File: config.mk
export PLATFORM = ihp-sg13g2
export DESIGN_NAME = fetch_unit
export DESIGN_NICKNAME = d
export VERILOG_FILES = /design/src/rtl/spork_pkg.sv /design/src/rtl/fetch_next_pc.sv /design/src/rtl/fetch_unit.sv
export SDC_FILE = /design/constraint.sdc
export NUM_CORES = 1
export LEC_CHECK = 0
export BUFFER_PORTS_ARGS = -buffer_cell sg13g2_buf_2
export CORE_AREA = 24 24 136 139
export DETAILED_ROUTE_END_ITERATION = 16
export DIE_AREA = 0 0 160 163
export PLACE_DENSITY_LB_ADDON = 0.2
export SETUP_SLACK_MARGIN = 0.5
export SLEW_MARGIN = 20
export SYNTH_ARGS = -nofsm -noshare
export SYNTH_HDL_FRONTEND = slang
export SYNTH_SLANG_ARGS = --single-unit
File: constraint.sdc
create_clock -name Clk -period 1.7 [get_ports Clk]
set_input_delay 0.17 -clock Clk [delete_from_list [all_inputs] [get_ports Clk]]
set_output_delay 0.17 -clock Clk [all_outputs]
set_load 0.005 [all_outputs]
File: src/rtl/spork_pkg.sv
// spork_pkg: shared widths, types and fetch FSM states for the SPORK core
package spork_pkg;
  localparam int PC_W = 16;
  localparam int INST_W = 9;
  typedef logic [PC_W-1:0] pc_t;
  typedef logic [INST_W-1:0] inst_t;
  typedef enum logic [1:0] {IDLE, RUN, HALT} fetch_state_t;
endpackage

File: src/rtl/fetch_next_pc.sv
// fetch_next_pc: next-PC priority mux (hold > jump > branch > increment) with branch adder
// ports: pc/inst_pc/jump_target/branch_offset in, hold/jump/branch selects in, next_pc out
module fetch_next_pc import spork_pkg::*; #(
  parameter int OFF_W = 8
) (
  input  logic [PC_W-1:0]  pc,
  input  logic [PC_W-1:0]  inst_pc,
  input  logic [PC_W-1:0]  jump_target,
  input  logic [OFF_W-1:0] branch_offset,
  input  logic             hold,
  input  logic             jump,
  input  logic             branch,
  output logic [PC_W-1:0]  next_pc
);
  always_comb next_pc = hold ? pc : jump ? jump_target : branch ? inst_pc + {{(PC_W-OFF_W){branch_offset[OFF_W-1]}}, branch_offset} : pc + 1'b1;
endmodule

File: src/rtl/fetch_unit.sv
// fetch_unit: SPORK PC and fetch stage feeding instROM, with F/D pipeline register and IDLE/RUN/HALT control
// ports: Clk, Reset_n (async, active-low); Start/Stall/Halt/BranchTaken/BranchOffset/JumpEn/JumpTarget control in;
//        InstAddress to ROM, InstIn from ROM; InstOut/InstPC/InstValid to decoder; Halted status
// FETCH_PERF_CNT_EN adds FetchCount, a saturating count of valid unstalled cycles
module fetch_unit import spork_pkg::*; #(
  parameter int              OFF_W      = 8,
  parameter logic [PC_W-1:0] START_ADDR = '0
) (
  input  logic              Clk,
  input  logic              Reset_n,
  input  logic              Start,
  input  logic              Stall,
  input  logic              Halt,
  input  logic              BranchTaken,
  input  logic [OFF_W-1:0]  BranchOffset,
  input  logic              JumpEn,
  input  logic [PC_W-1:0]   JumpTarget,
  output logic [PC_W-1:0]   InstAddress,
  input  logic [INST_W-1:0] InstIn,
  output logic [INST_W-1:0] InstOut,
  output logic [PC_W-1:0]   InstPC,
  output logic              InstValid,
  output logic              Halted
`ifdef FETCH_PERF_CNT_EN
  , output logic [31:0]     FetchCount
`endif
);
  fetch_state_t state, state_nx;
  logic [PC_W-1:0] pc, pc_nx;
  logic halt_v, redir;
  // control inputs only apply to a live instruction in D
  assign halt_v = Halt & InstValid;
  assign redir = InstValid & (JumpEn | BranchTaken);
  assign InstAddress = pc;
  assign Halted = state == HALT;
  fetch_next_pc #(.OFF_W(OFF_W)) u_next (
    .pc(pc),
    .inst_pc(InstPC),
    .jump_target(JumpTarget),
    .branch_offset(BranchOffset),
    .hold(halt_v | Stall),
    .jump(InstValid & JumpEn),
    .branch(InstValid & BranchTaken),
    .next_pc(pc_nx)
  );
  always_comb begin
    state_nx = state;
    state_nx = state != RUN ? (Start ? RUN : state) : (halt_v ? HALT : RUN);
  end
  always_ff @(posedge Clk or negedge Reset_n)
    if (!Reset_n) state <= IDLE;
    else state <= state_nx;
  always_ff @(posedge Clk or negedge Reset_n)
    if (!Reset_n) begin
      pc <= START_ADDR;
      InstOut <= '0;
      InstPC <= '0;
      InstValid <= 1'b0;
    end else if (state != RUN) begin
      if (Start) begin
        pc <= START_ADDR;
        InstValid <= 1'b0;
      end
    end else if (halt_v) begin
      InstValid <= 1'b0;
    end else if (!Stall) begin
      pc <= pc_nx;
      InstOut <= InstIn;
      InstPC <= pc;
      // the instruction fetched alongside a redirect is on the wrong path
      InstValid <= !redir;
    end
`ifdef FETCH_PERF_CNT_EN
  always_ff @(posedge Clk or negedge Reset_n)
    if (!Reset_n) FetchCount <= '0;
    else if (Start) FetchCount <= '0;
    else if (InstValid && !Stall && !(&FetchCount)) FetchCount <= FetchCount + 1'b1;
`endif
endmodule

==> results of run 1 <==
==> critical path: stages, from the launching register on <==
cell and delay, ns:
dfrbpq_2 0.20, nand3_1 0.12, and2_1 0.10, a221oi_1 0.14, buf_2 0.13, a21o_2 0.17
mux2_1 0.19, xor2_1 0.10, o21ai_1 0.09
==> kinds of logic after synthesis <==
logic type | count (synthesis) | synth area share
and+or+nand+nor | 111 | 0.194
AOI/OAI and AO/OA | 70 | 0.147
xor gates and xnor gates | 30 | 0.0871
DFF | 44 | 0.431
buffers and inverters | 20 | 0.0287
muxes | 31 | 0.112
==> registers in the layout, summed over array words and instances (netlist names) <==
name	flops
InstAddress	16
InstValid	1
InstOut	9
InstPC	16
state	2
==> what timing repair did <==
| action | in CTS | in global routing |
|---|---|---|
| pin swaps | 12 | 12 |
| endpoints found under the hold margin | 0 | 0 |
| hold buffers | 0 | 0 |
| resized for setup | 12 | 9 |
| setup buffers | 19 | 8 |
| setup endpoints to repair | 34 | 30 |
==> through the flow <==
stage / hold WS [ns] / setup WS (ns) / cell area (µm²) / instances
global route: 0.0961 / 0.226 / 6350 / 446
CTS: 0.107 / 0.337 / 6220 / 438
detailed placement: 0.309 / 0.228 / 5880 / 404
finish: 0.122 / 0.332 / 6350 / 446
global placement: 0.307 / 0.230 / 5880 / 404
floorplan: 0.267 / 0.428 / 5030 / 306
==> Yosys cell counts (2+ instances only) <==
| library cell | instances | share of area |
|---|---|---|
| a21o_1 | 5 | 0.013 |
| a21oi_1 | 18 | 0.033 |
| a221oi_1 | 13 | 0.038 |
| a22oi_1 | 6 | 0.013 |
| and2_1 | 12 | 0.022 |
| and3_1 | 5 | 0.013 |
| buf_1 | 8 | 0.012 |
| buf_2 | 3 | 0.0054 |
| dfrbpq_1 | 44 | 0.43 |
| inv_1 | 8 | 0.0087 |
| mux2_1 | 31 | 0.11 |
| nand2_1 | 23 | 0.033 |
| nand2b_1 | 8 | 0.015 |
| nand3_1 | 12 | 0.022 |
| nand4_1 | 4 | 0.0087 |
| nor2_1 | 23 | 0.033 |
| nor2_2 | 2 | 0.0044 |
| nor2b_1 | 6 | 0.011 |
| nor3_1 | 9 | 0.016 |
| nor4_1 | 3 | 0.0065 |
| o21ai_1 | 28 | 0.051 |
| or2_1 | 2 | 0.0036 |
| xnor2_1 | 16 | 0.046 |
| xor2_1 | 14 | 0.041 |
==> area by class of cell <==
| type | instances | area [µm²] | area share |
|---|---|---|---|
| multi-input cells | 242 | 2730 | 0.430 |
| clock buffers | 11 | 145 | 0.0229 |
| inverters | 8 | 43.5 | 0.00686 |
| clock inverters | 4 | 21.8 | 0.00343 |
| repair buffers | 137 | 1240 | 0.195 |
| flip-flops and latches | 44 | 2170 | 0.342 |
==> worst max path at each step <==
stage | startpoint | end | slack (ns) | cells after the start
after global placement | BranchOffset[5] | InstAddress[11]$_DFFE_PN0P_ | 0.23 | 8
after floorplan | InstPC[5]$_DFFE_PN0P_ | InstAddress[11]$_DFFE_PN0P_ | 0.43 | 8
after detailed placement | BranchOffset[0] | InstAddress[5]$_DFFE_PN0P_ | 0.23 | 10
after global routing | InstPC[0]$_DFFE_PN0P_ | InstAddress[10]$_DFFE_PN0P_ | 0.23 | 9
final | InstPC[1]$_DFFE_PN0P_ | InstAddress[14]$_DFFE_PN0P_ | 0.33 | 8
after CTS | InstPC[1]$_DFFE_PN0P_ | InstAddress[10]$_DFFE_PN0P_ | 0.34 | 8
==> where the power goes <==
| group | internal (µW) | switching (µW) |
|---|---|---|
| Sequential | 2010 | 292 |
| Clock | 215 | 247 |
| Combinational | 1070 | 940 |
| Total | 3300 | 1480 |
==> layout by cell type (no fill, tap or decap), drive strengths merged, types with 8 or more instances in the layout <==
cell type and count:
xor2 14, inv 12, and2 12, a221oi 13
buf 148, nor3 10, nand2b 8, xnor2 16
nor2 25, dfrbpq 44, nand3 12, a21oi 18
nand2 23, o21ai 28, mux2 31
==> routing by layer <==
layer | track usage | share of wire | up-vias
Metal1 | - | - | 1404
Metal2 | 0.156 | 0.52 | 1225
Metal3 | 0.104 | 0.45 | 49
Metal4 | 0 | 0.022 | 2
Metal5 | 0 | 0.00016 | -
==> metrics.md, run 1 <==
| Metric | Value |
|---|---|
| Vias per cell | `approximately 6` |
| Synth Flop Type | `dfrbpq_1` |
| Die X-Extent | `160 µm` |
| Syn_nets | `346` |
| Layout area overhead | `26.9%` |
| Max cap viols | `0` |
| Vias | `approximately 2700` |
| Metal4 routed WL | `271 µm` |
| Initial antenna violation count | `0` |
| Row count | `29` |
| Grt ovf | `0` |
| Worst skew pair latency | `0.23 ns` |
| CP Launch Type | `flip-flop` |
| Min-Delay Startpoint | `InstIn[2]` |
| Required time worst endpoint | `1.80 ns` |
| Number of global-route vias before repair | `2692` |
| GRT Util Overall | `0.0634` |
| Metal3 WL | `5640 µm` |
| Critical Path Sink Type | `flip-flop` |
| VDD IR-drop max | `0.00829 V` |
| Detailed placer's ending HPWL | `between 9000 and 10000 µm` |
| Fmax | `approximately 730 MHz` |
| Post-synth cell types | `27` |
| WL/cell | `27.8 µm` |
| Avg Cell Area, Syn | `between 15 and 20 µm²` |
| Tap cells | `0` |
| Worst slew margin | `0.906` |
| First-pass GRT wire length | `between 15000 and 20000 µm` |
| Min-Delay Path Class | `primary input to flip-flop` |
| Yosys warnings | `1` |
| I/O pins | `slightly above 80` |
| CTS tree | `built` |
| Tightest Pin Transition | `0.235 ns` |
| Clock Path Buffers | `2` |
| Max-fanout violation count | `0` |
| Seq/Total Area, Yosys | `0.431` |
| Initial Util | `0.408` |
| Total design power | `roughly 4800 µW` |
| Final setup viols | `0` |
| Worst Reg-to-Reg Cells | `8` |
| Drt first-iter violations | `173` |
| Clk Tree Root Cell | `buf_4` |
| # port buffers | `82` |
| Layout cell share with drive strength beyond 1 | `0.276` |
| Post-DRT Antenna Nets | `0` |
| Setup TNS | `0 ns` |
| Reg2Reg Capture Point | `InstAddress[14]$_DFFE_PN0P_` |
| Synthesized flop and latch total | `44` |
| RD Place Congestion | `about 0.52` |
| Die area | `between 20000 and 30000 µm²` |
| Final Skew | `0.00683 ns` |
| Core area | `12300 µm²` |
| CTS clock-pin slew for the worst setup and hold paths | `approximately 0.050 ns` |
| Outcome | `finished, final reports clean` |
| Routed length on Metal2 | `between 6000 and 7000 µm` |
| Arrival time worst endpoint | `1.47 ns` |
| Routed WL | `approximately 12000 µm` |
| Residual DRC | `0` |
| Post-route minimum period | `1.37 ns` |
| Antenna cells | `0` |
| Leak pwr | `0.398 µW` |
| Hold EP | `InstOut[2]$_DFFE_PN0P_` |
| Crit path kind | `flip-flop to flip-flop` |
| Final nets | `482` |
| Finished Core Util | `0.518` |
| Fill cells | `747` |
| Clk sink count | `44` |
| Hold Path Stages | `2` |
| CTS buffer count | `9` |
| H-tree Lvls | `3` |
| First drt pass iteration count | `4` |
| RSZ-0062 raised after global routing | `true` |
| Fin crit share | `0.805` |
| Worst reg2reg path startpoint | `InstPC[1]$_DFFE_PN0P_` |
| Final Hold Fails | `0` |
| Crit path max fanout | `6` |
| Post-Syn Area | `5000 µm²` |
| Cell Pwr Density | `753 nW/µm²` |
| Pins Over Slew Limit | `0` |
| Largest net degree at the start of global routing | `9` |
| R2r setup slk | `0.33 ns` |
| Mapped Cells | `slightly above 300` |
| Die height | `163 µm` |
Note: power is estimated with default switching activity, not from simulation.
==> run 2, diff against run 1 <==
- ABC_AREA: unset -> 1
- clock period: 1.7 -> 1.1 ns (I/O delays scaled with it)
==> run 2 against run 1 <==
- the run now ends with setup timing unresolved
- core utilization increased by 20 points
- register-to-register slack lost 1.2 ns
- clock-buffer cell count is 1 higher
- via count grew 34%
- largest power group is now combinational cells
- area after synthesis hardly changed
- first-iteration DRC count is 100% higher
- setup slack lost 1.2 ns
- critical endpoint is now InstAddress[2]$_DFFE_PN0P_
==> metrics.md, run 2 <==
| Metric | Value |
|---|---|
| Max cap viols | `0` |
| Layout cell share with drive strength beyond 1 | `0.393` |
| Design Area, Final | `~9000 µm²` |
| Placed Cells | `roughly 550` |
| Worst Path Buf+Inv | `16` |
| Avg Cell Area, Syn | `13.6 µm²` |
| VDD IR-drop max | `between 0.02 and 0.025 V` |
| Post-DRT Antenna Nets | `0` |
| Violated checks | `setup timing` |
| Die X-Extent | `160 µm` |
| Arrival time worst endpoint | `~2.0 ns` |
| RSZ-0062 raised after global routing | `true` |
| Number of global-route vias before repair | `3557` |
| Routed WL | `15600 µm` |
| Largest net degree at the start of global routing | `9` |
| Metal4 routed WL | `875 µm` |
| CTS clock-pin slew for the worst setup and hold paths | `0.04 ns` |
| Tap cells | `0` |
| Drt first-iter violations | `roughly 350` |
| Syn_nets | `roughly 410` |
| I/O pins | `83` |
| # port buffers | `82` |
| WL/cell | `~23 µm` |
| Vias per cell | `5.27` |
| Crit path max fanout | `4` |
| Layout area overhead | `74.8%` |
| Commonest cells after routing, fill and taps aside | `160 x buf_1, 104 x buf_2, 48 x nand2_1, 48 x o21ai_1` |
| Initial Util | `0.408` |
| Detailed placer's ending HPWL | `10400 µm` |
| Cell Pwr Density | `1230 nW/µm²` |
| Leak pwr | `~0.30 µW` |
| Post-Place Worst Slack | `-0.603 ns` |
| Row count | `29` |
| Metal3 WL | `6470 µm` |
| Most common cell after layout, fill and taps aside | `buf_1` |
| Worst slew margin | `0.910` |
| Crit path kind | `flip-flop to flip-flop` |
| RD Place Congestion | `0.531` |
| Worst Slack Setup Final | `-0.834 ns` |
| Ranking of synthesized cells by area | `dfrbpq_1 43%, nand2_1 9.0%, o21ai_1 8.7%` |
| First drt pass iteration count | `5` |
| Crit path top cell by count | `buf_1` |
| Residual DRC | `0` |
| Clk Tree Root Cell | `buf_4` |
| CTS buffer count | `9` |
| CP cell instances | `nor2_2 > o21ai_1 > nand2_2 > buf_1 > buf_1 > buf_1 > buf_1 > buf_1 > buf_1 > buf_1 > buf_1 > buf_1 > buf_1 > buf_1 > buf_1 > buf_2 > buf_2 > buf_2 > buf_2 > nand2_2 > o21ai_1 > nand3_1 > o21ai_1` |
| Fmax | `517 MHz` |
| Post-synth top area share | `0.431` |
| Antenna cells | `0` |
| Final Skew | `0.0118 ns` |
| Post-route minimum period | `between 1.5 and 2 ns` |
| Seq/Total Area, Yosys | `0.431` |
| Core area | `12300 µm²` |
| CP Launch Type | `flip-flop` |
| Clock Path Buffers | `2` |
| Final setup viols | `15` |
| H-tree Lvls | `3` |
| Max-fanout violation count | `0` |
| Critical Path Sink Type | `flip-flop` |
| Required time worst endpoint | `between 1 and 1.5 ns` |
| Die area | `26100 µm²` |
| Crit path largest cell delay | `0.20 ns` |
| Fin crit share | `1.76` |
| Routed length on Metal2 | `8280 µm` |
| Grt ovf | `0` |
| Tightest Pin Transition | `0.226 ns` |
| Final Hold Fails | `0` |
| Initial antenna violation count | `0` |
| Outcome | `finished, violations left` |
| Synth Flop Type | `dfrbpq_1` |
| DP Area | `6600 µm²` |
| Min-Delay Path Class | `primary input to flip-flop` |
| GRT Util Overall | `0.0782` |
| Non-filler cells in the finished layout | `680` |
| Pins Over Slew Limit | `0` |
| R2r setup slk | `-0.83 ns` |
| Final nets | `slightly above 700` |
| Worst skew pair latency | `around 0.24 ns` |
| Synthesized flop and latch total | `44` |
| Yosys warnings | `1` |
| Finished Core Util | `0.714` |
| First-pass GRT wire length | `between 20000 and 25000 µm` |
| Die height | `163 µm` |
| Post-Syn Area | `5000 µm²` |
| Post-synth top area cell | `dfrbpq_1` |
| Mapped Cells | `367` |
| CTS tree | `built` |
| Vias | `3585` |
| Post-synth cell types | `23` |
| Crit path max-delay family | `buffers and inverters` |
| CP max stage cell | `dfrbpq_2` |
| Clk sink count | `44` |
| Most common cell in the synthesized netlist | `nand2_1` |
| Fill cells | `slightly below 600` |
| Commonest cells in the synthesized netlist | `62 x nand2_1, 48 x o21ai_1, 44 x dfrbpq_1` |
-- run 2: kinds of logic (layout without fill, tap and decap cells) --
group	Yosys count	in the layout	synth area share
buffers and inverters	59	372	0.0740
AO/OA/AOI/OAI	81	81	0.150
flip-flops	44	44	0.431
AND/OR/NAND/NOR	152	152	0.248
multiplexers	10	10	0.0363
XOR/XNOR	21	21	0.0609
-- run 2: cell type report --
type                    count  area, µm²  area share
clock inverters             4       21.8     0.00249
clock buffers              12        152      0.0174
inverters                  46        276      0.0315
multi-input cells         264       2670       0.306
flip-flops and latches     44       2220       0.254
repair buffers            310       3400       0.389
-- run 2: worst paths after layout --
kind                                        start                     endpoint  depth (start not counted)
min in group asynchronous                 Reset_n  InstAddress[11]$_DFFE_PN0P_                          1
max in group asynchronous                 Reset_n   InstAddress[6]$_DFFE_PN0P_                          3
max                         InstPC[1]$_DFFE_PN0P_   InstAddress[2]$_DFFE_PN0P_                         23
min                                     InstIn[6]       InstOut[6]$_DFFE_PN0P_                          2
min reg2reg                InstOut[6]$_DFFE_PN0P_       InstOut[6]$_DFFE_PN0P_                          1
max reg2reg                 InstPC[1]$_DFFE_PN0P_   InstAddress[2]$_DFFE_PN0P_                         23
-- run 2: worst reg2reg max path, stage by stage, from the launching register on --
cell and delay (ns):
dfrbpq_2 0.20, nor2_2 0.07, o21ai_1 0.11, nand2_2 0.05, buf_1 0.07, buf_1 0.07
buf_1 0.07, buf_1 0.07, buf_1 0.06, buf_1 0.07, buf_1 0.07, buf_1 0.07
buf_1 0.07, buf_1 0.06, buf_1 0.07, buf_1 0.06, buf_2 0.08, buf_2 0.07
buf_2 0.07, buf_2 0.07, nand2_2 0.04, o21ai_1 0.09, nand3_1 0.09, o21ai_1 0.05
-- run 2: what timing repair did --
item	4_1_cts	5_1_grt
pin swaps	16	27
setup endpoints to repair	87	87
hold buffers	0	0
setup buffers	91	25
gates resized for setup	92	82
-- run 2: per-layer routing --
metal,global-route usage,part of all wire
Metal4,0.00245,0.056
Metal5,0,0.00032
Metal2,0.196,0.53
Metal3,0.123,0.41
-- run 2: metrics by stage --
stage / setup TNS, ns / power [µW] / hold WS [ns]
3_3_place_gp: -4.17 / 7180 / 0.277
3_5_place_dp: -4.49 / 7270 / 0.272
5_1_grt: -11.87 / 11500 / 0.0343
6_report: -9.03 / 10800 / 0.0637
2_1_floorplan: -3.17 / 5640 / 0.184
4_1_cts: -6.35 / 9490 / 0.0127
-- run 2: where the power goes --
part / internal (µW) / total, µW / switching (µW)
Combinational: 3690 / 6370 / 2670
Sequential: 3310 / 3690 / 380
Clock: 343 / 737 / 395
